### config.mk
export PLATFORM = ihp-sg13g2
export DESIGN_NAME = lfsr_sng_et_flat
export DESIGN_NICKNAME = d
export VERILOG_FILES = /design/src/rtl/lfsr_sng_et_pkg.sv /design/src/rtl/lfsr_sng_et_if.sv /design/src/rtl/lfsr_sng_et_lfsr_step.sv /design/src/rtl/lfsr_sng_et.sv /design/src/flat_wrapper.sv
export SDC_FILE = /design/constraint.sdc
export NUM_CORES = 1
export LEC_CHECK = 0
export ABC_AREA = 1
export BUFFER_PORTS_ARGS = -buffer_cell sg13g2_buf_4
export CORE_UTILIZATION = 51
export DETAILED_ROUTE_END_ITERATION = 10
export HOLD_SLACK_MARGIN = 0.08
export PLACE_DENSITY = 0.75
export SLEW_MARGIN = 10
export SYNTH_ARGS = -nofsm -noshare
export SYNTH_HDL_FRONTEND = slang
export SYNTH_SLANG_ARGS = --single-unit
### constraint.sdc
create_clock -name clk -period 0.91 [get_ports clk]
set_input_delay 0.0455 -clock clk [delete_from_list [all_inputs] [get_ports clk]]
set_output_delay 0.0455 -clock clk [all_outputs]
set_load 0.01 [all_outputs]
### src/rtl/lfsr_sng_et_pkg.sv
// Shared types and helpers for the LFSR stochastic number generator.
// Polynomial tap masks: next = {state[W-2:0], ^(state & mask)}.
package lfsr_sng_et_pkg;

  typedef enum logic [1:0] {
    SNG_INDEP  = 2'd0,
    SNG_SHARED = 2'd1,
    SNG_ROT    = 2'd2
  } sng_mode_e;

  typedef enum logic {
    ST_IDLE = 1'b0,
    ST_RUN  = 1'b1
  } sng_state_e;

  // Maximal-length tap masks for the shift-left Fibonacci form used here.
  localparam logic [31:0] POLY_W3 = 32'h0000_0005;
  localparam logic [31:0] POLY_W4 = 32'h0000_0009;

  function automatic logic [31:0] default_poly(input int w);
    case (w)
      3:       return POLY_W3;
      4:       return POLY_W4;
      default: return (32'h1 << (w - 1)) | 32'h1;
    endcase
  endfunction

  // Rotate the low w bits of v left by k (k taken modulo w).
  function automatic logic [31:0] rotl(input logic [31:0] v, input int k, input int w);
    logic [31:0] mask;
    logic [31:0] vm;
    int          r;
    mask = (w >= 32) ? 32'hFFFF_FFFF : ((32'h1 << w) - 32'h1);
    vm   = v & mask;
    r    = k % w;
    if (r == 0) return vm;
    return ((vm << r) | (vm >> (w - r))) & mask;
  endfunction

endpackage

### src/rtl/lfsr_sng_et_if.sv
// Run-request and bitstream handshake bundle for lfsr_sng_et.
// The slave side is the generator; the master side requests runs and consumes beats.
interface lfsr_sng_et_if #(
  parameter int W = 4,
  parameter int N = 2
);
  logic                  start;
  logic                  ready;
  logic [N-1:0][W-1:0]   Bxs;
  logic [W-1:0]          len;
  logic                  et_stop;
  logic                  out_valid;
  logic                  out_ready;
  logic [N-1:0]          Xs;
  logic                  last;
  logic [N-1:0][W:0]     ones;
  logic [W:0]            beats;

  modport master (
    output start, Bxs, len, et_stop, out_ready,
    input  ready, out_valid, Xs, last, ones, beats
  );

  modport slave (
    input  start, Bxs, len, et_stop, out_ready,
    output ready, out_valid, Xs, last, ones, beats
  );
endinterface

### src/rtl/lfsr_sng_et_lfsr_step.sv
// Combinational one-step Fibonacci LFSR: shift left, parity of tapped bits enters at bit 0.
module lfsr_sng_et_lfsr_step
  import lfsr_sng_et_pkg::*;
#(
  parameter int           W    = 4,
  parameter logic [W-1:0] POLY = W'(default_poly(W))
) (
  input  logic [W-1:0] cur,
  output logic [W-1:0] nxt
);

  assign nxt = {cur[W-2:0], ^(cur & POLY)};

endmodule

### src/rtl/lfsr_sng_et.sv
// Multi-channel LFSR stochastic number generator with run control and early termination.
// One beat carries one bit per channel; ones/beats count accepted beats of the current run.
module lfsr_sng_et
  import lfsr_sng_et_pkg::*;
#(
  parameter int           W           = 4,
  parameter int           N           = 2,
  parameter logic [W-1:0] LFSR_POLY   = W'(default_poly(W)),
  parameter int           START_STATE = 1,
  parameter sng_mode_e    MODE        = SNG_INDEP
) (
  input  logic          clk,
  input  logic          rst,
  lfsr_sng_et_if.slave  bus
);

  typedef logic [W-1:0] word_t;
  typedef logic [W:0]   cnt_t;

  localparam int   NL   = (MODE == SNG_INDEP) ? N : 1;
  localparam cnt_t MAXC = cnt_t'((1 << W) - 1);

  function automatic word_t seed_of(input int i);
    return word_t'(rotl(32'(START_STATE), i, W));
  endfunction

  function automatic word_t rot_w(input word_t v, input int i);
    return word_t'(rotl(32'(v), i, W));
  endfunction

  function automatic cnt_t inc_sat(input cnt_t v, input logic b);
    if (b && (v != MAXC)) return v + 1'b1;
    return v;
  endfunction

  sng_state_e           state_p1;
  word_t                s_p1   [NL];
  word_t                s_nxt  [NL];
  logic [N-1:0][W-1:0]  bx_p1;
  cnt_t                 len_eff_p1;
  logic                 vld_p1;
  logic [N-1:0]         xs_p1;
  logic                 last_len_p1;
  logic                 et_flag_p1;
  logic [N-1:0][W:0]    ones_p1;
  cnt_t                 beats_p1;

  logic [N-1:0]         xs_seed;
  logic [N-1:0]         xs_step;
  cnt_t                 len_eff_in;
  logic                 xfer;
  logic                 last_now;

  for (genvar g = 0; g < NL; g++) begin : g_lfsr
    lfsr_sng_et_lfsr_step #(.W(W), .POLY(LFSR_POLY)) u_step (
      .cur (s_p1[g]),
      .nxt (s_nxt[g])
    );
  end

  // Compare values: the seed feeds the first beat, the stepped state feeds later beats.
  for (genvar gi = 0; gi < N; gi++) begin : g_ch
    word_t cmp_seed;
    word_t cmp_step;
    if (MODE == SNG_INDEP) begin : g_ind
      assign cmp_seed = seed_of(gi);
      assign cmp_step = s_nxt[gi];
    end else if (MODE == SNG_SHARED) begin : g_shr
      assign cmp_seed = seed_of(0);
      assign cmp_step = s_nxt[0];
    end else begin : g_rot
      assign cmp_seed = rot_w(seed_of(0), gi);
      assign cmp_step = rot_w(s_nxt[0], gi);
    end
    assign xs_seed[gi] = cmp_seed < bus.Bxs[gi];
    assign xs_step[gi] = cmp_step < bx_p1[gi];
  end

  assign len_eff_in = (bus.len == '0) ? MAXC : {1'b0, bus.len};
  assign xfer       = vld_p1 & bus.out_ready;
  // et_stop reaches last combinationally so a stop lands on the beat it arrives with.
  assign last_now   = vld_p1 & (last_len_p1 | et_flag_p1 | bus.et_stop);

  always_ff @(posedge clk) begin
    if (rst) begin
      state_p1    <= ST_IDLE;
      vld_p1      <= 1'b0;
      xs_p1       <= '0;
      last_len_p1 <= 1'b0;
      et_flag_p1  <= 1'b0;
      ones_p1     <= '0;
      beats_p1    <= '0;
      bx_p1       <= '0;
      len_eff_p1  <= '0;
      for (int i = 0; i < NL; i++) s_p1[i] <= seed_of(i);
    end else begin
      case (state_p1)
        ST_IDLE: begin
          if (bus.start) begin
            state_p1    <= ST_RUN;
            bx_p1       <= bus.Bxs;
            len_eff_p1  <= len_eff_in;
            vld_p1      <= 1'b1;
            xs_p1       <= xs_seed;
            last_len_p1 <= (len_eff_in == cnt_t'(1));
            et_flag_p1  <= 1'b0;
            ones_p1     <= '0;
            beats_p1    <= '0;
            for (int i = 0; i < NL; i++) s_p1[i] <= seed_of(i);
          end
        end
        ST_RUN: begin
          if (xfer) begin
            beats_p1 <= inc_sat(beats_p1, 1'b1);
            for (int i = 0; i < N; i++) ones_p1[i] <= inc_sat(ones_p1[i], xs_p1[i]);
            if (last_now) begin
              state_p1    <= ST_IDLE;
              vld_p1      <= 1'b0;
              xs_p1       <= '0;
              last_len_p1 <= 1'b0;
              et_flag_p1  <= 1'b0;
            end else begin
              for (int i = 0; i < NL; i++) s_p1[i] <= s_nxt[i];
              xs_p1       <= xs_step;
              last_len_p1 <= ((beats_p1 + 1'b1) == (len_eff_p1 - 1'b1));
            end
          end else if (bus.et_stop) begin
            et_flag_p1 <= 1'b1;
          end
        end
        default: state_p1 <= ST_IDLE;
      endcase
    end
  end

  assign bus.ready     = (state_p1 == ST_IDLE);
  assign bus.out_valid = vld_p1;
  assign bus.Xs        = xs_p1;
  assign bus.last      = last_now;
  assign bus.ones      = ones_p1;
  assign bus.beats     = beats_p1;

endmodule

### src/flat_wrapper.sv
// flat-port wrapper written by rule: the top's interface ports become plain ports
module lfsr_sng_et_flat import lfsr_sng_et_pkg::*;
#(
  parameter int           W           = 4,
  parameter int           N           = 2,
  parameter logic [W-1:0] LFSR_POLY   = W'(default_poly(W)),
  parameter int           START_STATE = 1,
  parameter sng_mode_e    MODE        = SNG_INDEP
)
  (clk, rst, bus_start, bus_Bxs, bus_len, bus_et_stop, bus_out_ready, bus_ready, bus_out_valid, bus_Xs, bus_last, bus_ones, bus_beats);
  lfsr_sng_et_if #(.W(W), .N(N)) bus_i ();
  input  logic clk;
  input  logic rst;
  input wire logic [$bits(bus_i.start)-1:0] bus_start;
  input wire logic [$bits(bus_i.Bxs)-1:0] bus_Bxs;
  input wire logic [$bits(bus_i.len)-1:0] bus_len;
  input wire logic [$bits(bus_i.et_stop)-1:0] bus_et_stop;
  input wire logic [$bits(bus_i.out_ready)-1:0] bus_out_ready;
  output wire logic [$bits(bus_i.ready)-1:0] bus_ready;
  output wire logic [$bits(bus_i.out_valid)-1:0] bus_out_valid;
  output wire logic [$bits(bus_i.Xs)-1:0] bus_Xs;
  output wire logic [$bits(bus_i.last)-1:0] bus_last;
  output wire logic [$bits(bus_i.ones)-1:0] bus_ones;
  output wire logic [$bits(bus_i.beats)-1:0] bus_beats;
  assign bus_i.start = bus_start;
  assign bus_i.Bxs = bus_Bxs;
  assign bus_i.len = bus_len;
  assign bus_i.et_stop = bus_et_stop;
  assign bus_i.out_ready = bus_out_ready;
  assign bus_ready = bus_i.ready;
  assign bus_out_valid = bus_i.out_valid;
  assign bus_Xs = bus_i.Xs;
  assign bus_last = bus_i.last;
  assign bus_ones = bus_i.ones;
  assign bus_beats = bus_i.beats;
  lfsr_sng_et #(.W(W), .N(N), .LFSR_POLY(LFSR_POLY), .START_STATE(START_STATE), .MODE(MODE)) u_core (.clk(clk), .rst(rst), .bus(bus_i));
endmodule
==> out/qor.yml, run 1 <==
syn_area_per_cell_um2: 14.58
reg2reg_to: "u_core.bus.ones[5]$_SDFFE_PP0P_"
finalNetCount: 463
synth_largest_area_cell: "sg13g2_dfrbpq_1"
r2r_cells: 10
setup_ws_ns: -0.1365
drv_fanout: 0
layout.cells.non_filler: 451
clock_power_share: 0.203
worst_slew_pin_slew_ns: 0.1905
num_antenna_cells: 0
track_usage: 0.07697
final_hpwl_dp_um: 6323
die_area_um2: 15490
hold_viol_final: 0
timing.critical_path.slowest_stage_cell: "sg13g2_dfrbpq_2"
synthToLayoutAreaGrowth_pct: 46.27
min_to: "u_core.et_flag_p1$_SDFFE_PP0P_"
hold_path_startpoint: "bus_et_stop"
setup-violations-final: 26
maximum_clock_path_buffer_count: 2
cts-htree-levels: 3
cap_viol_max_count: 0
place_inst: 407
vias: 2271
netlist_area_um2: 4082
synth-main-ff-cell: "sg13g2_dfrbpq_1"
timing.setup.tns_ns: -1.833
clkLatencyLatePin_ns: 0.23
cts_tree: "built"
rd_place_congestion: 0.5098
worst_voltage_drop_across_the_vdd_grid_uv: 6475
timing_worst_setup_path_type: "reg2reg"
hold_path.class: "in2reg"
synth.lib_cells_used.distinct: 28
worst_r2r_startpoint: "u_core.bus.ones[5]$_SDFFE_PP0P_"
hold_slack_ns: 0.1815
row_count: 23
yosys-top-cells-count: "sg13g2_nand2_1, sg13g2_dfrbpq_1, sg13g2_inv_1, sg13g2_a21oi_1, sg13g2_o21ai_1"
dr_wl_metal4_um: 370
initial_antenna_violation_count: 0
worst_clock_skew_ns: 0.004806
failed_checks: "negative setup slack"
post-synth-top-area-fraction: 0.4920
endpoint_class_of_the_critical_path: "register"
grt_pass1_wl_um: 13410
synth_seq_area_share: 0.4920
clkSinkCount: 41
vert_die_dim_um: 124.5
synth_top_cells_by_area: "sg13g2_dfrbpq_1, sg13g2_nand2_1, sg13g2_a21oi_1"
cts_made_buffers: 9
worst_path_required_ns: 1.03
finalMaxSlewViolations: 0
power.sequential.fraction: 0.637
cts.reportedPaths.clkPinSlew_ns: 0.05
static-leakage-power_uw: 0.1505
via_count_of_the_first_global_routing_pass: 2253
metal3_length_um: 3473
cpMostUsedCell: "sg13g2_nand2_2"
dieWidth_um: 124.5
cp_max_fo: 6
wire_per_inst_um: 18.94
cell_area_after_layout_um2: 5971
reg2reg_slack_ns: -0.14
top_layer_reached_by_signal_wires: "Metal4"
drc_violations_left: 0
ioPinCount: 37
timing.critical_path.buf_inv: 2
totalWireLength_um: 8544
globalRouteOverflowTotal: 0
switching_fraction: 0.2009
grt_start_max_net_pins: 9
final.min_clock_period_ns: 1.047
wl_metal2_um: 4700
drt_iter0_markers: 123
clock_root_buffer: "sg13g2_buf_4"
power_frac_comb: 0.160
pre_cts_slack_ns: -0.1279
initial_utilization: 0.5288
postSynthRegisterBits: 41
power_per_cell_area_nw_per_um2: 678.3
final_worst_path_period_share: 1.150
port_buffers: 36
tapCellCount: 0
outcome: "complete, but fails checks"
vias_per_cell: 5.035
drive_above_1_share: 0.2993
internal_power_uw: 3236
fmaxAchievable_mhz: 955.6
p_sw_uw: 813.8
place_area_um2: 5245
crit_path_arrival_time_ns: 1.17
grt_setup_unrepaired: "yes"
post-synth-top-count-cell: "sg13g2_nand2_1"
final_antenna_net_count: 0
syn-instance-count: 280
synth_warnings: 1
hold_path_depth: 6
relSlewSlack: 0.9240
crit_path_max_cell_delay_ns: 0.20
core_area_um2: 7720
critical_path.cell_chain: "nand2_2, inv_2, nand2_2, nor2_2, nand2_2, nand3_1, buf_2, nand2_2, a21oi_1, nor2_2"
critical_path.startpoint_type: "register"
worst_path_dominant_cell_family: "simple AND/OR/NAND/NOR gates"
dr.pass1.iters: 4
-- registers in the layout (all words and copies together), names as in the netlist, 2 cells and up --
register,cells
u_core.bx_p1,8
u_core.len_eff_p1,4
u_core.bus.Xs,2
u_core.bus.ones,10
u_core.bus.beats,5
u_core.s_p1,8
-- power groups by stage --
stage	clock (uW)	sequential, uW	combinational (uW)
final	824	2580	647
after global routing	914	2580	714
after CTS	844	2570	584
after detailed placement	0	2600	513
after global placement	0	2600	504
after floorplan	0	2610	312
-- metrics by stage --
| stage | total power [uW] | util |
|---|---|---|
| detailed placement | 3117 | 0.6794 |
| CTS | 4002 | 0.7457 |
| global placement | 3107 | 0.6794 |
| floorplan | 2921 | - |
| finish | 4050 | 0.7734 |
| global route | 4211 | 0.7734 |
-- cells in the final DEF (no fill, tap or decap), drive strengths merged, types with 2 or more instances in the layout --
cell,synthesis,layout
nor3,4,4
nand2,66,66
a22oi,6,6
xnor2,7,7
nor2,29,29
tiehi,1,41
a221oi,2,2
dlygate4sd3,0,14
nand2b,5,5
inv,39,46
o21ai,27,27
nand3,9,9
buf,7,117
a21oi,32,32
dfrbpq,41,41
-- worst max path at each step --
stage                                 startpoint                          endpoint  cells past startpoint  slack [ns]
2_1_floorplan         u_core.state_p1$_SDFF_PP0_   u_core.s_p1[0][1]$_SDFFCE_PN0P_                     10       -0.04
4_1_cts        u_core.bus.out_valid$_SDFFE_PP0P_   u_core.bus.ones[3]$_SDFFE_PP0P_                      7       -0.11
6_report         u_core.bus.ones[5]$_SDFFE_PP0P_   u_core.bus.ones[5]$_SDFFE_PP0P_                     10       -0.14
3_5_place_dp          u_core.state_p1$_SDFF_PP0_  u_core.bus.beats[1]$_SDFFE_PP0P_                      9       -0.13
3_3_place_gp   u_core.bus.out_valid$_SDFFE_PP0P_   u_core.s_p1[0][2]$_SDFFCE_PN0P_                      8        -0.1
5_1_grt               u_core.state_p1$_SDFF_PP0_   u_core.bus.ones[8]$_SDFFE_PP0P_                      8       -0.20
-- tightest hold or removal path, delay by kind of cell --
family,cells,cell delay (ns)
AOI/OAI and AO/OA,3,0.18
buffers and inverters,2,0.10
and+or+nand+nor,1,0.04
-- layer usage --
metal,vias up,track usage
Metal5,-,0
Metal3,71,0.1160
Metal2,968,0.2030
Metal4,0,0
Metal1,1232,-
-- repair_timing --
item                                    CTS  global route
gates cloned                              0             0
pin swaps                                10            17
gates resized for setup                  18            41
hold buffers                             14             0
setup buffers                             8             6
hold endpoints to repair                 13             0
endpoints found under the setup margin   37            38
-- kinds of logic after synthesis --
group,after synthesis,synth area share
buf+inv,46,0.08667
other cells,1,0.001778
flops,41,0.4920
xor+xnor,8,0.02845
simple gates,117,0.2369
compound gates,67,0.1542
-- final cells by class --
cell class	instances	area, um^2
repair buffers	122	1375
inverters	39	246.8
clock buffers	9	130.6
multi-input cells	192	1860
clock inverters	7	38.10
flip-flops and latches	41	2023
fillers	354	1749
tie cells	41	297.6
(Power assumes the default switching activity.)
==> inputs of run 2 (changes only) <==
--- a/config.mk
+++ b/config.mk
@@ -10,8 +10,9 @@
 export CORE_UTILIZATION = 51
 export DETAILED_ROUTE_END_ITERATION = 10
 export HOLD_SLACK_MARGIN = 0.08
-export PLACE_DENSITY = 0.75
+export PLACE_DENSITY = 0.77
 export SLEW_MARGIN = 10
 export SYNTH_ARGS = -nofsm -noshare
 export SYNTH_HDL_FRONTEND = slang
 export SYNTH_SLANG_ARGS = --single-unit
+export TNS_END_PERCENT = 20
==> run 2 against run 1 <==
Net effect:
- critical endpoint is now u_core.s_p1[0][1]$_SDFFCE_PN0P_
- the run still ends with negative setup slack unresolved
- fmax grew 1.9%
- non-clock buffer count shrank 8
- die area unchanged
- register-to-register slack improved by 0.02 ns
==> out/qor.yml, run 2 (synthesized netlist as in run 1, its figures left out) <==
worst_clock_skew_ns: 0.006297  # was 0.004806 ns
cpMostUsedCell: "sg13g2_nor2_2"  # was sg13g2_nand2_2
rd_place_congestion: 0.4904  # was 0.5098
clock_power_share: 0.204  # was 0.203
cts_tree: "built"  # unchanged
max_ffs_per_register: 10  # unchanged
clock_root_buffer: "sg13g2_buf_4"  # unchanged
grt_pass1_wl_um: 13140  # was 13410 um
worst_slew_pin_slew_ns: 0.1954  # was 0.1905 ns
finalMaxSlewViolations: 0  # unchanged
row_count: 23  # unchanged
hold_path.class: "in2reg"  # unchanged
internal_power_uw: 3226  # was 3236 uW
vert_die_dim_um: 124.5  # unchanged
worst_voltage_drop_across_the_vdd_grid_uv: 4704  # was 6475 uV
dieWidth_um: 124.5  # unchanged
power_frac_comb: 0.154  # was 0.160
critical_path.cell_chain: "buf_1, buf_8, nand2_2, nor2_2, buf_2, nor2_2, nand2_1, o21ai_1"  # was nand2_2, inv_2, nand2_2, nor2_2, nand2_2, nand3_1, buf_2, nand2_2, a21oi_1, nor2_2
critical_path.startpoint_type: "register"  # unchanged
hold_slack_ns: 0.1298  # was 0.1815 ns
r2r_cells: 8  # was 10
timing_worst_setup_path_type: "reg2reg"  # unchanged
vias_per_cell: 4.928  # was 5.035
hold_viol_final: 0  # unchanged
drt_iter0_markers: 123  # unchanged
relSlewSlack: 0.9221  # was 0.9240
switching_fraction: 0.1974  # was 0.2009
failed_checks: "negative setup slack"  # unchanged
dr.pass1.iters: 4  # unchanged
track_usage: 0.07501  # was 0.07697
core_area_um2: 7720  # unchanged
worst_path_required_ns: 1.01  # was 1.03 ns
setup_ws_ns: -0.1168  # was -0.1365 ns
grt_setup_unrepaired: "yes"  # unchanged
critPathLaunch: "u_core.state_p1$_SDFF_PP0_"  # was u_core.bus.ones[5]$_SDFFE_PP0P_
p_sw_uw: 793.5  # was 813.8 uW
clkSinkCount: 41  # unchanged
maximum_clock_path_buffer_count: 2  # unchanged
hold_path_depth: 5  # was 6
wire_per_inst_um: 18.61  # was 18.94 um
final.min_clock_period_ns: 1.027  # was 1.047 ns
final_antenna_net_count: 0  # unchanged
num_antenna_cells: 0  # unchanged
cts.reportedPaths.clkPinSlew_ns: 0.05  # about the same
vias: 2183  # was 2271
power.sequential.fraction: 0.642  # was 0.637
clkLatencyLatePin_ns: 0.23  # about the same
static-leakage-power_uw: 0.1537  # was 0.1505 uW
reg2reg_slack_ns: -0.12  # was -0.14 ns
initial_antenna_violation_count: 0  # unchanged
power_per_cell_area_nw_per_um2: 685.2  # was 678.3 nW/um^2
fmaxAchievable_mhz: 973.9  # was 955.6 MHz
endpoint_class_of_the_critical_path: "register"  # unchanged
crit_path_arrival_time_ns: 1.13  # was 1.17 ns
cts-htree-levels: 3  # unchanged
most-common-layout-cells: "sg13g2_buf_4, sg13g2_buf_1, sg13g2_nand2_1"  # was sg13g2_buf_4, sg13g2_buf_1, sg13g2_tiehi
synthToLayoutAreaGrowth_pct: 43.69  # was 46.27%
finalNetCount: 455  # was 463
n_fill_cell: 358  # was 354
crit_path_max_cell_delay_ns: 0.22  # was 0.20 ns
globalRouteOverflowTotal: 0  # unchanged
setup-violations-final: 32  # was 26
worst_r2r_startpoint: "u_core.state_p1$_SDFF_PP0_"  # was u_core.bus.ones[5]$_SDFFE_PP0P_
cp_max_fo: 8  # was 6
place_area_um2: 5142  # was 5245 um^2
final_worst_path_period_share: 1.128  # was 1.150
cts_made_buffers: 9  # unchanged
cell_area_after_layout_um2: 5866  # was 5971 um^2
timing.critical_path.slowest_stage_cell: "sg13g2_dfrbpq_2"  # unchanged
ioPinCount: 37  # unchanged
totalWireLength_um: 8244  # was 8544 um
setup_crit_end: "u_core.s_p1[0][1]$_SDFFCE_PN0P_"  # was u_core.bus.ones[5]$_SDFFE_PP0P_
final_hpwl_dp_um: 5961  # was 6323 um
grt_start_max_net_pins: 9  # unchanged
drive_above_1_share: 0.2573  # was 0.2993
power.total_uw: 4019  # was 4050 uW
reg2reg_to: "u_core.s_p1[0][1]$_SDFFCE_PN0P_"  # was u_core.bus.ones[5]$_SDFFE_PP0P_
drc_violations_left: 0  # unchanged
outcome: "complete, but fails checks"  # unchanged
drv_fanout: 0  # unchanged
timing.setup.tns_ns: -2.319  # was -1.833 ns
tapCellCount: 0  # unchanged
die_area_um2: 15490  # unchanged
cap_viol_max_count: 0  # unchanged
via_count_of_the_first_global_routing_pass: 2232  # was 2253
initial_utilization: 0.5288  # unchanged
pre_cts_slack_ns: -0.1284  # was -0.1279 ns
port_buffers: 36  # unchanged
-- run 2: cell types whose count changed in the layout (fill, tap and decap cells not counted), moves of 3 or more --
cell,before,now
sg13g2_a21oi_1,27,30
sg13g2_a21oi_2,5,2
sg13g2_buf_2,14,8
sg13g2_buf_4,51,48
sg13g2_buf_8,2,5
sg13g2_nand2_1,39,45
sg13g2_nand2_2,27,21
sg13g2_nor2_1,14,19
sg13g2_nor2_2,15,10
-- run 2: routing by layer --
metal   routed length, um  up-vias  GRT usage
Metal1                  -     1217          -
Metal2               4566      927     0.1972
Metal3               3381       39     0.1128
Metal4                296        0  0.0009102
Metal5                  0        -          0
-- run 2: power by group through the flow --
| stage | Sequential, uW | Clock, uW | Combinational (uW) |
|---|---|---|---|
| final | 2580 | 819 | 621 |
| after global routing | 2580 | 911 | 686 |
| after CTS | 2580 | 845 | 575 |
| after detailed placement | 2610 | 0 | 491 |
| after global placement | 2610 | 0 | 477 |
| after floorplan | 2610 | 0 | 311 |
-- run 2: area by class of cell --
class                      count  area [um^2]  area share
inverter                      39        246.8     0.04207
clock buffer                   9        130.6     0.02227
clock inverter                 7        38.10    0.006496
multi-input combinational    192         1796      0.3062
tie                           41        297.6     0.05073
sequential                    41         2023      0.3449
timing repair buffer         114         1334      0.2273
-- run 2: what timing repair did --
item,in CTS,in global routing
endpoints found under the setup margin,39,38
endpoints found under the hold margin,14,0
gates resized for setup,18,26
setup buffers,7,16
pin swaps,8,18
hold buffers,14,0
-- run 2: how the worst min path moves through the flow --
stage / startpoint / endpoint / slack [ns]
2_1_floorplan: bus_et_stop / u_core.et_flag_p1$_SDFFE_PP0P_ / 0.16
3_3_place_gp: rst / u_core.state_p1$_SDFF_PP0_ / 0.20
3_5_place_dp: rst / u_core.len_eff_p1[2]$_SDFFE_PP0P_ / 0.21
4_1_cts: rst / u_core.bx_p1[6]$_SDFFE_PP0P_ / 0.13
5_1_grt: rst / u_core.bus.ones[6]$_SDFFE_PP0P_ / 0.11
6_report: rst / u_core.bus.ones[6]$_SDFFE_PP0P_ / 0.13
-- run 2: critical path, delay by kind of cell, from the launching register on --
family,cells,cell delay [ns]
simple gates,4,0.35
buf+inv,3,0.26
flops,1,0.22
compound gates,1,0.05
-- run 2: per-stage QoR --
stage,std cells,util
6_report,443,0.7598
5_1_grt,443,0.7598
4_1_cts,429,0.7354
3_5_place_dp,393,0.6660
3_3_place_gp,393,0.6660
2_1_floorplan,320,-
==> inputs of run 3 (changes only) <==
--- a/config.mk
+++ b/config.mk
@@ -11,6 +11,7 @@
 export DETAILED_ROUTE_END_ITERATION = 10
 export HOLD_SLACK_MARGIN = 0.08
 export PLACE_DENSITY = 0.77
+export REMOVE_ABC_BUFFERS = 1
 export SLEW_MARGIN = 10
 export SYNTH_ARGS = -nofsm -noshare
 export SYNTH_HDL_FRONTEND = slang
==> run 3 against run 2 <==
Net effect:
- the run still ends with negative setup slack unresolved
- global-route usage decreased by 0.20 points
- via count decreased by 3.2%
- worst setup slack improved by 0.049 ns
- flip-flop and latch count stayed put
- fmax increased by 5.0%
- clock skew is 0.00082 ns lower
- design area is 3.2% lower
- sequential power hardly changed
==> out/qor.yml, run 3 (synthesized netlist as in run 1, its figures left out) <==
static-leakage-power_uw: 0.1643  # was 0.1537 uW
cap_viol_max_count: 0  # unchanged
final_hpwl_dp_um: 5787  # was 5961 um
synthToLayoutAreaGrowth_pct: 39.07  # was 43.69%
grt_start_max_net_pins: 9  # unchanged
cts.reportedPaths.clkPinSlew_ns: 0.05  # about the same
outcome: "complete, but fails checks"  # unchanged
grt_setup_unrepaired: "yes"  # unchanged
top_layer_reached_by_signal_wires: "Metal4"  # unchanged
vert_die_dim_um: 124.5  # unchanged
power_per_cell_area_nw_per_um2: 699.5  # was 685.2 nW/um^2
worst_clock_skew_ns: 0.005481  # was 0.006297 ns
most-common-layout-cells: "sg13g2_nand2_1, sg13g2_buf_4, sg13g2_inv_1"  # was sg13g2_buf_4, sg13g2_buf_1, sg13g2_nand2_1
worst_path_required_ns: 1.02  # was 1.01 ns
place_inst: 399  # was 393
endpoint_class_of_the_critical_path: "register"  # unchanged
pre_cts_slack_ns: -0.08855  # was -0.1284 ns
clkLatencyLatePin_ns: 0.23  # about the same
metal3_length_um: 3393  # was 3381 um
setup_ws_ns: -0.06746  # was -0.1168 ns
vias: 2113  # was 2183
totalWireLength_um: 7717  # was 8244 um
fmaxAchievable_mhz: 1023  # was 973.9 MHz
worst_slew_pin_slew_ns: 0.1883  # was 0.1954 ns
drt_iter0_markers: 124  # was 123
wl_metal2_um: 4210  # was 4566 um
layout.cells.most_common: "sg13g2_nand2_1"
dieWidth_um: 124.5  # unchanged
track_usage: 0.07298  # was 0.07501
setup-violations-final: 28  # was 32
hold_path.class: "in2reg"  # unchanged
timing.critical_path.slowest_stage_cell: "sg13g2_dfrbpq_2"  # unchanged
drc_violations_left: 0  # unchanged
dr.pass1.iters: 4  # unchanged
finalNetCount: 444  # was 455
port_buffers: 36  # unchanged
grt_pass1_wl_um: 12800  # was 13140 um
critical_path.startpoint_type: "register"  # unchanged
dr_wl_metal4_um: 114  # was 296 um
drive_above_1_share: 0.2245  # was 0.2573
cts_tree: "built"  # unchanged
worst_voltage_drop_across_the_vdd_grid_uv: 6699  # was 4704 uV
ioPinCount: 37  # unchanged
initial_antenna_violation_count: 0  # unchanged
drv_fanout: 0  # unchanged
initial_utilization: 0.5288  # unchanged
num_antenna_cells: 0  # unchanged
clock_root_buffer: "sg13g2_buf_4"  # unchanged
maximum_clock_path_buffer_count: 2  # unchanged
tapCellCount: 0  # unchanged
final_worst_path_period_share: 1.074  # was 1.128
hold_viol_final: 0  # unchanged
failed_checks: "negative setup slack"  # unchanged
crit_path_max_cell_delay_ns: 0.21  # was 0.22 ns
rd_place_congestion: 0.4919  # was 0.4904
cts-htree-levels: 3  # unchanged
final_antenna_net_count: 0  # unchanged
die_area_um2: 15490  # unchanged
timing_worst_setup_path_type: "reg2reg"  # unchanged
vias_per_cell: 4.891  # was 4.928
final.min_clock_period_ns: 0.9775  # was 1.027 ns
critical_path.cell_chain: "nand3_1, buf_2, xnor2_1, nand2_1, nand2_1, nor2_1, nand2_1, a21oi_1"  # was buf_1, buf_8, nand2_2, nor2_2, buf_2, nor2_2, nand2_1, o21ai_1
finalMaxSlewViolations: 0  # unchanged
max_ffs_per_register: 10  # unchanged
crit_path_arrival_time_ns: 1.09  # was 1.13 ns
globalRouteOverflowTotal: 0  # unchanged
core_area_um2: 7720  # unchanged
via_count_of_the_first_global_routing_pass: 2215  # was 2232
row_count: 23  # unchanged
clkSinkCount: 41  # unchanged
hold_slack_ns: 0.1947  # was 0.1298 ns
cpMostUsedCell: "sg13g2_nand2_1"  # was sg13g2_nor2_2
wire_per_inst_um: 17.86  # was 18.61 um
layout.cells.non_filler: 432  # was 443
cp_max_fo: 4  # was 8
cts_made_buffers: 9  # unchanged
relSlewSlack: 0.9249  # was 0.9221
## run 3: cell count changes in the layout (fill, tap and decap cells not counted), moves of 3 or more
cell / previous run / this run
sg13g2_nand2_1: 45 / 52
sg13g2_dfrbpq_2: 8 / 4
sg13g2_buf_1: 48 / 37
sg13g2_nand2_2: 21 / 14
sg13g2_inv_2: 5 / 2
sg13g2_buf_8: 5 / 1
sg13g2_inv_1: 39 / 42
sg13g2_buf_2: 8 / 12
sg13g2_dfrbpq_1: 33 / 37
## run 3: worst max-delay path: cells and delay by family (launching register included)
| family | cells | cell delay (ns) |
|---|---|---|
| AND/OR/NAND/NOR | 5 | 0.36 |
| flip-flops | 1 | 0.21 |
| buffers and inverters | 1 | 0.12 |
| XOR/XNOR | 1 | 0.11 |
| AO/OA/AOI/OAI | 1 | 0.07 |
## run 3: power by group
group          total [uW]  switching [uW]  internal (uW)
clock                 819             433            386
sequential           2580            42.4           2540
combinational         572             303            269
## run 3: path summary, 6_finish.rpt
check,cells after the start,from,endpoint,slack (ns)
setup / recovery,8,u_core.bus.beats[0]$_SDFFE_PP0P_,u_core.last_len_p1$_SDFFE_PP0P_,-0.07
hold / removal,6,bus_et_stop,u_core.et_flag_p1$_SDFFE_PP0P_,0.19
setup reg to reg,8,u_core.bus.beats[0]$_SDFFE_PP0P_,u_core.last_len_p1$_SDFFE_PP0P_,-0.07
hold reg to reg,2,u_core.bus.ones[4]$_SDFFE_PP0P_,u_core.bus.ones[4]$_SDFFE_PP0P_,0.29
## run 3: cell type report
class,count,area (um^2)
inverter,39,241.3
tie,41,297.6
multi-input combinational,192,1758
clock inverter,7,38.10
sequential,41,2016
timing repair buffer,103,1196
clock buffer,9,130.6
fill,362,2043
## run 3: per-layer routing
| metal | track usage | vias up |
|---|---|---|
| Metal1 | - | 1190 |
| Metal2 | 0.1793 | 901 |
| Metal3 | 0.1199 | 22 |
| Metal4 | 0 | 0 |
| Metal5 | 0 | - |
## run 3: what timing repair did
| item | CTS | global route |
|---|---|---|
| setup buffers | 1 | 2 |
| pin swaps | 7 | 9 |
| endpoints found under the hold margin | 16 | 0 |
| hold buffers | 14 | 0 |
| gates resized for setup | 9 | 14 |
| endpoints found under the setup margin | 37 | 40 |
## run 3: metrics by stage
stage               setup TNS, ns    util  area [um^2]  power, uW
finish                    -0.9357  0.7354         5677       3971
global route               -3.076  0.7354         5677       4136
CTS                       -0.5855  0.7279         5619       3957
detailed placement         -1.399  0.6717         5186       3107
global placement          -0.6207  0.6717         5186       3097
floorplan                  -9.913       -         4260       2875
